File: src/rtl/passcode_entry.sv
// passcode_entry: collects keypad digits, compares six-digit code to the password, drives judge/rd/correct.
// Define PASSCODE_PW_CHANGE_EN to allow a new password to be set right after a correct entry.
module passcode_entry #(
   parameter logic [23:0] PW_INIT = 24'h123456
) (
   input  logic        clk,
   input  logic        rst_n,
   input  logic        key_valid_i,
   input  logic [3:0]  key_code_i,
   input  logic        locked_i,
   input  logic        set_mode_i,
   output logic [2:0]  digit_count_o,
   output logic [23:0] display_o,
   output logic        judge_o,
   output logic        rd_o,
   output logic        correct_o,
   output logic        unlocked_o
);
   typedef enum logic [1:0] {IDLE, ENTRY, CHECK, RESULT} state_t;
   state_t      state_q;
   logic [2:0]  count_q;
   logic [23:0] display_q;
   logic        judge_q, rd_q, correct_q, unlocked_q;
   logic        digit_d, clear_d, enter_d, full_enter_d, store_d, set_entry;
   logic [23:0] pw;
   assign digit_d      = key_valid_i && !locked_i && key_code_i <= 4'd9;
   assign clear_d      = key_valid_i && !locked_i && key_code_i == 4'hE;
   assign enter_d      = key_valid_i && !locked_i && key_code_i == 4'hF;
   assign full_enter_d = enter_d && state_q == ENTRY && count_q == 3'd6;
   assign store_d      = full_enter_d && set_entry;
`ifdef PASSCODE_PW_CHANGE_EN
   logic [23:0] pw_q;
   logic        set_q;
   always_ff @(posedge clk or negedge rst_n) begin
      if (!rst_n) begin
         pw_q  <= PW_INIT;
         set_q <= 1'b0;
      end else begin
         if (store_d) pw_q <= display_q;
         if (state_q == RESULT && digit_d) set_q <= correct_q && set_mode_i;
         else if (store_d || clear_d || (locked_i && state_q != CHECK && state_q != RESULT)) set_q <= 1'b0;
      end
   end
   assign pw        = pw_q;
   assign set_entry = set_q;
`else
   logic unused_set_mode;
   assign unused_set_mode = set_mode_i;
   assign pw        = PW_INIT;
   assign set_entry = 1'b0;
`endif
   always_ff @(posedge clk or negedge rst_n) begin
      if (!rst_n) begin
         state_q    <= IDLE;
         count_q    <= 3'd0;
         display_q  <= 24'h0;
         judge_q    <= 1'b0;
         rd_q       <= 1'b0;
         correct_q  <= 1'b0;
         unlocked_q <= 1'b0;
      end else begin
         case (state_q)
            IDLE, ENTRY: begin
               // a digit in IDLE shifts into an all-zero display, so both states share the path
               if (locked_i || clear_d || store_d) begin
                  state_q   <= IDLE;
                  count_q   <= 3'd0;
                  display_q <= 24'h0;
               end else if (digit_d && count_q != 3'd6) begin
                  state_q   <= ENTRY;
                  count_q   <= count_q + 3'd1;
                  display_q <= {display_q[19:0], key_code_i};
               end else if (full_enter_d) begin
                  state_q <= CHECK;
               end
            end
            CHECK: begin
               correct_q  <= display_q == pw;
               unlocked_q <= display_q == pw;
               judge_q    <= 1'b1;
               rd_q       <= 1'b1;
               state_q    <= RESULT;
            end
            default: begin
               rd_q <= 1'b0;
               if (digit_d || clear_d) begin
                  judge_q    <= 1'b0;
                  correct_q  <= 1'b0;
                  unlocked_q <= 1'b0;
                  state_q    <= digit_d ? ENTRY : IDLE;
                  count_q    <= digit_d ? 3'd1 : 3'd0;
                  display_q  <= digit_d ? {20'h0, key_code_i} : 24'h0;
               end
            end
         endcase
      end
   end
   assign digit_count_o = count_q;
   assign display_o     = display_q;
   assign judge_o       = judge_q;
   assign rd_o          = rd_q;
   assign correct_o     = correct_q;
   assign unlocked_o    = unlocked_q;
endmodule
File: config.mk
export PLATFORM = asap7
export DESIGN_NAME = passcode_entry
export DESIGN_NICKNAME = d
export VERILOG_FILES = /design/src/rtl/passcode_entry.sv
export SDC_FILE = /design/constraint.sdc
export NUM_CORES = 1
export LEC_CHECK = 0
export CAP_MARGIN = 20
export CORE_MARGIN = 0.75
export CORE_UTILIZATION = 55
export CORNER = BC
export CTS_CLUSTER_DIAMETER = 40
export CTS_CLUSTER_SIZE = 30
export DETAILED_ROUTE_END_ITERATION = 8
export DONT_BUFFER_PORTS = 1
export PLACE_DENSITY = 0.73
export SYNTH_ARGS = -nofsm -noshare
export SYNTH_HDL_FRONTEND = slang
export SYNTH_SLANG_ARGS = --single-unit
export TNS_END_PERCENT = 100
File: constraint.sdc
# times in ps, capacitances in fF
create_clock -name clk -period 440 [get_ports clk]
set_input_delay 44 -clock clk [delete_from_list [all_inputs] [get_ports clk]]
set_output_delay 44 -clock clk [all_outputs]
set_load 1 [all_outputs]
# Word level (Yosys, flattened, before mapping)
# Index checks and enable logic that the tools add are counted.
# op_classes
add_sub_neg,1
n_lt_le_gt_ge,1
n_eq_ne,9
n_mux,20
bitwise,2
n_reduce_logical,18
# ops
cell,count
24-bit 2-to-1 mux,3
24-bit one-hot mux with 2 select lines,1
24-bit by 21-bit == test with 1-bit output (second input constant),1
3-bit 2-to-1 mux,3
4-bit == test (second input constant),2
2-bit 2-to-1 mux,4
1-bit logical AND,7
3-bit inequality test (second input constant),2
1-bit one-hot mux with 2 select lines,3
3-bit one-hot mux with 2 select lines,1
4-bit <= comparator (second input constant),1
4-bit 2-to-1 mux,1
4-bit inequality test (second input constant),1
2-bit one-hot mux with 2 select lines,1
2-bit AND reduction,2
2-bit nonzero test,2
3-bit by 1-bit adder with 3-bit output (second input constant),1
3-bit == test (second input constant),1
1-bit 2-to-1 mux,3
3-bit AND reduction,1
3-bit nonzero test,1
2-bit by 1-bit == test with 1-bit output (second input constant),1
2-bit == test (second input constant),1
2-bit logical NOT,1
other kinds (4),6
# word_totals
regBits,32
output_inout_bits,31

# Longest topological paths before layout
# Gate-level depths: netlist of the first run.
# depth
word_depth,9
mapped_depth,6

# Least setup slack after synthesis of the first run
# Ideal clock, no wire load.
# synth_timing
kind,flip-flop to flip-flop
from,reg count_q[1] (netlist: digit_count_o[1])
to,reg count_q[1] (netlist: digit_count_o[1])
setup_time_ps,14.6
arrival_time_ps,165.5
required_ps,425.4
setup_slack_ps,259.8
stages_incl_launch_ff,7
period_less_slack_ps,180.2
path_cell_list,DFFASRHQNx1 > INVx1 > AND4x1 > OA21x2 > OR2x6 > BUFx6f > OA22x2
# synth_via
elab_chain_cells,4
word_cells_on_any_way,8
classes_between,add/sub: 1; eq/ne: 2; mux: 3; reduce/logical: 2
# synth_lines
item,line,rtl
start: declaration,21,logic [2:0] count_q;
start signal: assignment,71,count_q <= count_q + 3'd1;
start signal: assignment,91,count_q <= digit_d ? 3'd1 : 3'd0;
3-bit by 1-bit adder with 3-bit output / 3-bit inequality test (equally long branches),"71, 69",
3-bit 2-to-1 mux / 1-bit logical AND (equally long branches),69,end else if (digit_d && count_q != 3'd6) begin
3-bit 2-to-1 mux / 3-bit inequality test (equally long branches),--,
3-bit one-hot mux with 2 select lines / 3-bit AND reduction (equally long branches),--,
# Several ways; a longest one is shown, not always the timed one. The select of a mux whose other input is x is not followed.
# A chain may end at the register's enable or synchronous reset.

# Worst setup path after layout of the first run
# layout_timing
from,reg state_q[1]
to,reg display_q[4] (netlist: display_o[4])
# layout_via
elab_chain_cells,4
word_cells_on_any_way,9
classes_between,eq/ne: 3; mux: 1; bitwise: 1; reduce/logical: 4
# layout_lines
item,line,rtl
start: declaration,20,state_t state_q;
start signal: assignment,90,state_q <= digit_d ? ENTRY : IDLE;
2-bit by 1-bit == test with 1-bit output / 2-bit logical NOT (equally long branches),62,case (state_q)
2-bit OR reduction,62,
3-bit inequality test (no line) / 2-bit nonzero test (equally long branches),--,
3-bit AND reduction (no line),--,
end signal: assignment,72,"display_q <= {display_q[19:0], key_code_i};"
end signal: assignment,92,"display_q <= digit_d ? {20'h0, key_code_i} : 24'h0;"
end: declaration,22,logic [23:0] display_q;
# Several ways; a longest one is shown, not always the timed one.

==> reports/metrics.csv, run 1 <==
metric,value,unit
floorplan.initialDensity,0.573,
fmax,4100,MHz
count_of_antenna_diodes_in_the_layout,0,
cts_tree,built,
power.share.clock,0.281,
timing.hold.worst_path_depth,2,
timing.final.crit_share,0.554,
drt_drc_violations_left,0,
final-max-slew-violation-count,0,
layout.core_utilization,0.635,
routed_wirelength,479,um
synth.cell_area,24.9,um2
routedLengthm2,156,um
final-setup-viol-count,0,
placementRows,24,
synth_cells,178,
route.antenna.remaining_nets,0,
yosysUniqueCellTypes,30,
cellInternalPower,0.154,mW
cts_setup_buffers,0,
seq_area_frac_synth,0.488,
core_area,43.4,um2
highest_layer,M5,
die_boundary_width,8.22,um
min-delay-start,key_code_i[1],
layout.cells.most_common_list,"33 x INVx1, 32 x DFFASRHQNx1, 32 x TIEHIx1",
power.sequential.fraction,0.436,
finClkSkew,2.71,ps
hold_worst_path_end,display_o[1],
layout.cells.most_common,INVx1,
via_density_per_instance,6.92,
rr_endpoint,display_o[4],
detail_route.wl_per_cell,1.88,um
worst_slew_pin_tran,141,ps
drt_pre_antenna_iters,3,
grt_overflow_total,0,
layout-area-overhead-vs-synth,10.7,%
drt_first_iter_violations,30,
totalPowerFinal,0.251,mW
p_sw_frac,0.384,
endpoint_kind,register,
number_of_sinks_driven_by_the_clock_tree,32,
clk_path_buf_depth,2,
power.static_leakage,12.6,nW
drive_gt1_frac,0.242,
place_congestion,0.514,
worst_hold_path_type,input pin to register,
maximum_number_of_pins_on_one_net_before_global_route_repair,33,
cts_max_level,2,
grt_pass1_vias,1620,
route.m3.wl,248,um
final.min_clock_period,244,ps
critPathLaunchType,register,
cts.clk_slew.worst_paths,20,ps
dr_wl_m4,54,um
design.final.nets,216,
cts_root_buffer,BUFx2,
setup_tns,0,ps
resize_count_post_cts,0,
result_of_the_run,completed,
io_buffer_count,0,
globalRouteTotalUtil,0.0917,
switching_power,0.0963,mW
die_area,67.6,um2
synthArstFlopShare,1.00,
required,473,ps
route.vias.total,1764,
synth.yosys.warnings,1,
cts.hold.buffers_added,1,
hold-worst-slack,19.0,ps
crit-reg2reg-launch,state_q[1],
timing_hold_violations_final,0,
postSynthAreaPerCell,0.140,um2
dp.final_hpwl,345,um
path_max_fanout,27,
power.combinational.fraction,0.282,
rsz0062_at_grt,false,
power.ir.vdd_worst,0.00167,V
synth_top_flop_cell,DFFASRHQNx1,
rrSetupSlack,196,ps
p_per_area,9100,nW/um2
worst-setup-path-type,register to register,
clk_latency,36,ps
pin_count,40,
maxSlewHeadroom,0.559,
timing.reg2reg.worst_path_depth,4,
grt_first_pass_wirelength,773,um
critical_path_arrival,277,ps
synth.ff_latch_count,32,
cap_violations,0,
cts_made_buffers,5,
fp.dieH,8.22,um
[layout make-up]
type | count | area, um2
fillers | 247 | 15.8
flip-flops and latches | 32 | 12.1
clock buffers | 7 | 0.714
repair buffers | 1 | 0.0729
multi-input cells | 100 | 10.3
well taps | 48 | 1.40
inverters | 35 | 1.56
tie cells | 32 | 1.40
[routing by layer]
metal,GRT usage,vias up
M1,-,642
M2,0.185,960
M3,0.199,133
M4,0.0326,29
M5,0.0298,0
M6,0,0
M7,0,-
[cell families after synthesis]
group,Yosys count,synth area share
AND/OR/NAND/NOR,55,0.224
AO/OA/AOI/OAI,45,0.189
other,1,0.00176
buffers and inverters,45,0.0979
flip-flops,32,0.488
[cell usage after synthesis, types with 2 or more instances]
| library cell | count | area [um2] |
|---|---|---|
| AND5x1 | 4 | 0.467 |
| AND2x2 | 6 | 0.525 |
| AND3x1 | 5 | 0.437 |
| INVx1 | 33 | 1.44 |
| AO21x2 | 19 | 1.94 |
| OR5x1 | 2 | 0.233 |
| INVx2 | 2 | 0.117 |
| OA21x2 | 8 | 0.816 |
| AND4x1 | 24 | 2.45 |
| DFFASRHQNx1 | 32 | 12.1 |
| BUFx2 | 8 | 0.583 |
| AOI21x1 | 2 | 0.233 |
| AO21x1 | 11 | 0.962 |
| NOR2x1 | 5 | 0.437 |
| BUFx6f | 2 | 0.292 |
[worst max-delay path by stage]
| stage | slack (ps) | from | end | depth (start not counted) |
|---|---|---|---|---|
| after detailed placement | 204 | state_q[1] | display_o[22] | 4 |
| after global placement | 205 | state_q[1] | display_o[21] | 4 |
| after floorplan | 260 | digit_count_o[1] | digit_count_o[1] | 6 |
| final | 196 | state_q[1] | display_o[4] | 4 |
| after CTS | 202 | state_q[1] | display_o[4] | 4 |
| after global routing | 191 | state_q[1] | display_o[7] | 4 |
[per-stage QoR]
| step | worst slack [ps] | instances | instance area, um2 |
|---|---|---|---|
| final | 196 | 255 | 27.5 |
| after CTS | 202 | 255 | 27.5 |
| after global placement | 205 | 247 | 26.8 |
| after floorplan | 260 | 209 | 26.2 |
| after global routing | 191 | 255 | 27.5 |
| after detailed placement | 204 | 247 | 26.8 |
[worst max-delay path, stage by stage (launching register included)]
cell and delay [ps]:
DFFASRHQNx1 102, AND4x1 41, NOR2x1 44, AND4x1 28
AO21x2 18
[flip-flops by register name, indices dropped and copies added (netlist names)]
signal         flops
digit_count_o      3
display_o         24
judge_o            1
rd_o               1
state_q            2
unlocked_o         1
[power groups by stage]
stage | Combinational, mW | Sequential [mW] | Clock [mW]
4_1_cts | 0.0710 | 0.109 | 0.0713
5_1_grt | 0.0744 | 0.111 | 0.0748
6_report | 0.0708 | 0.109 | 0.0706
3_5_place_dp | 0.0686 | 0.111 | 0
2_1_floorplan | 0.0749 | 0.103 | 0
3_3_place_gp | 0.0675 | 0.111 | 0
No activity file was read; power rests on OpenSTA's default activity.
==> run 2: changes to the inputs <==
Settings changed: ABC_AREA set to 1, PLACE_DENSITY 0.73 to 0.76.
Clock period 440 ps to 204 ps, I/O delays scaled along.
==> reports/metrics.csv, run 2 <==
metric,value,unit,change
fmax,5250,MHz,+28%
timing.reg2reg.worst_path_depth,8,,+4
cts_setup_buffers,0,,unchanged
grt_overflow_total,0,,unchanged
die_area,79.7,um2,+18%
worst_slew_pin_tran,112,ps,-29.3 ps
pin_count,40,,unchanged
cts.clk_slew.worst_paths,22,ps,+2 ps
dp.final_hpwl,386,um,+12%
result_of_the_run,completed,,
grt_first_pass_wirelength,876,um,+13%
rr_endpoint,display_o[1],,
floorplan.initialDensity,0.563,,-0.0107
cap_violations,0,,unchanged
routed_wirelength,536,um,+12%
critical-path-max-stage-delay,54,ps,-47 ps
rrSetupSlack,14,ps,-183 ps
layout.cells.most_common_list,"62 x OAI21x1, 32 x DFFASRHQNx1, 32 x TIEHIx1",,
number_of_sinks_driven_by_the_clock_tree,32,,unchanged
drive_gt1_frac,0.237,,-0.00490
design.final.nets,270,,+25%
fp.dieH,8.93,um,+8.5%
path_max_fanout,26,,-3.7%
timing_hold_violations_final,0,,unchanged
timing.final.crit_share,0.934,,+0.379
synth_cells,216,,+21%
final-max-slew-violation-count,0,,unchanged
cts_made_buffers,5,,unchanged
yosys.cell_count.top_type,OAI21x1,,
netlist.top_cell.by_area,DFFASRHQNx1,,
startpoint,state_q[1],,
required,229,ps,-244 ps
p_per_area,27200,nW/um2,+200%
clk_path_buf_depth,2,,unchanged
route.antenna.remaining_nets,0,,unchanged
power.ir.vdd_worst,0.00791,V,+370%
grt_pass1_vias,1872,,+16%
path_common_cell,OAI21x1,,
switching_power,0.494,mW,+410%
finalNonFillerCells,316,,+24%
synth_top_flop_cell,DFFASRHQNx1,,
synth.yosys.warnings,1,,unchanged
yosysUniqueCellTypes,24,,-20%
detail_route.wl_per_cell,1.70,um,-9.7%
synth.top_cells.by_area,"DFFASRHQNx1 40%, OAI21x1 24%, NAND2x1 8.1%",,
route.m3.wl,254,um,+2.4%
min-delay-start,key_code_i[1],,
drt_first_iter_violations,17,,-43%
finClkSkew,3.43,ps,+0.722 ps
maximum_number_of_pins_on_one_net_before_global_route_repair,33,,unchanged
hold_worst_path_end,state_q[1],,
power.sequential.fraction,0.266,,-0.170
crit-reg2reg-launch,state_q[1],,
dp_cells,298,,+21%
place_congestion,0.525,,+2.1%
die_boundary_width,8.93,um,+8.5%
final-setup-viol-count,0,,unchanged
seq_area_frac_synth,0.400,,-0.0879
power.combinational.fraction,0.563,,+0.281
route.vias.total,2024,,+15%
critical_path_arrival,215,ps,-61 ps
dr_wl_m4,68,um,+26%
cts_root_buffer,BUFx2,,
io_buffer_count,0,,unchanged
worst_hold_path_type,input pin to register,,
rsz0062_at_grt,false,,
crit_path_cell_trace,INVx3 > NOR2x1 > INVx2 > AOI21x1 > BUFx3 > OAI21x1 > BUFx2 > OAI21x1,,
p_sw_frac,0.532,,+0.147
final.fill_count,321,,+30%
cellInternalPower,0.435,mW,+180%
timing.hold.worst_path_depth,3,,+1
synth.cell_area,30.3,um2,+22%
synthArstFlopShare,1.00,,unchanged
global_route.peak_usage_layer,M2,,
clk_latency,38,ps,+2 ps
postSynthAreaPerCell,0.140,um2,+0.52%
cts_tree,built,,
critPathLaunchType,register,,
maxSlewHeadroom,0.650,,+0.0916
core_area,53.9,um2,+24%
via_density_per_instance,6.41,,-7.4%
synth.ff_latch_count,32,,unchanged
layout-area-overhead-vs-synth,12.4,%,
drt_pre_antenna_iters,2,,-1
slowest_stage,DFFASRHQNx1,,
drt_drc_violations_left,0,,unchanged
use_m4,0.0342,,+0.00156
count_of_antenna_diodes_in_the_layout,0,,unchanged
final.min_clock_period,190,ps,-53.5 ps
m2_usage,0.204,,+0.0188
most_numerous_cell_types_in_the_synthesized_netlist,"62 x OAI21x1, 32 x DFFASRHQNx1, 28 x NAND2x1, 25 x INVx2, 14 x INVx1",,
max_reg_flops,24,,unchanged
power.share.clock,0.171,,-0.110
endpoint_kind,register,,
power.static_leakage,16.2,nW,+28%
grt.m3_usage,0.172,,-0.0267
layout.cells.most_common,OAI21x1,,
placementRows,27,,+13%
globalRouteTotalUtil,0.0888,,-0.00293
cts_max_level,2,,unchanged
yosysTopAreaCellShare,0.400,,-0.0879
worst-setup-path-type,register to register,,
routedLengthm2,193,um,+24%
setup_tns,0,ps,unchanged
## run 2: cell count changes in the layout (fill, tap and decap cells not counted), sizes merged, moves of 4 or more
cell and change:
OA21 -7, NOR2 +7, AND2 -6, AND3 -5
OAI21 +61, AND4 -20, INV +7, AO21 -27
AND5 -4, NAND2 +31, BUF +18
## run 2: worst max path at each step
stage | endpoint | cells past startpoint
5_1_grt | display_o[1] | 8
2_1_floorplan | display_o[1] | 9
6_report | display_o[1] | 8
3_3_place_gp | display_o[9] | 8
3_5_place_dp | display_o[5] | 8
4_1_cts | display_o[1] | 8
## run 2: power by group through the flow
stage / Sequential, mW / Combinational (mW) / Clock (mW)
CTS: 0.247 / 0.524 / 0.160
detailed placement: 0.253 / 0.510 / 0
finish: 0.247 / 0.522 / 0.159
global route: 0.249 / 0.547 / 0.166
global placement: 0.252 / 0.507 / 0
floorplan: 0.254 / 0.499 / 0
## run 2: cell type report
type	count	area [um2]	area share
clock buffer	7	0.671	0.0197
clock inverter	1	0.0729	0.00214
inverter	41	2.22	0.0650
multi-input combinational	130	14.4	0.421
sequential	32	12.1	0.356
tap	54	1.57	0.0462
tie	32	1.40	0.0410
timing repair buffer	19	1.69	0.0496
## run 2: what timing repair did
| item | 4_1_cts | 5_1_grt |
|---|---|---|
| hold buffers | 10 | 0 |
| hold endpoints to repair | 36 | 0 |
| setup endpoints to repair | 0 | 0 |
| resized for setup | 0 | 0 |
## run 2: cells by family (layout without fill, tap and decap cells)
kind of cell | Yosys count | after routing | synth area share
AO/OA/AOI/OAI | 72 | 72 | 0.275
other | 1 | 32 | 0.00144
flip-flops | 32 | 32 | 0.400
buffers and inverters | 53 | 68 | 0.125
AND/OR/NAND/NOR | 58 | 58 | 0.198
## run 2: stage by stage
step	power [mW]	cell area, um2	util	hold slack (ps)	setup WS, ps
3_5_place_dp	0.763	32.6	0.605	4.06	19.6
2_1_floorplan	0.753	31.7	-	3.50	0.599
4_1_cts	0.931	34.1	0.633	0.178	14.2
6_report	0.928	34.1	0.633	1.30	13.5
5_1_grt	0.962	34.1	0.633	0.0709	4.82
3_3_place_gp	0.759	32.6	0.605	4.41	21.1
## run 2: metal layers
layer  up-vias  part of all wire
M2        1115              0.36
M5           0             0.035
M4          27              0.13
M1         746                 -
M3         136              0.47
M7           -                 0
M6           0                 0
## run 2: critical path: cells and delay by family (launching register included)
family / cells / cell delay [ps]
compound gates: 3 / 31
flops: 1 / 54
buf+inv: 4 / 75
simple gates: 1 / 13
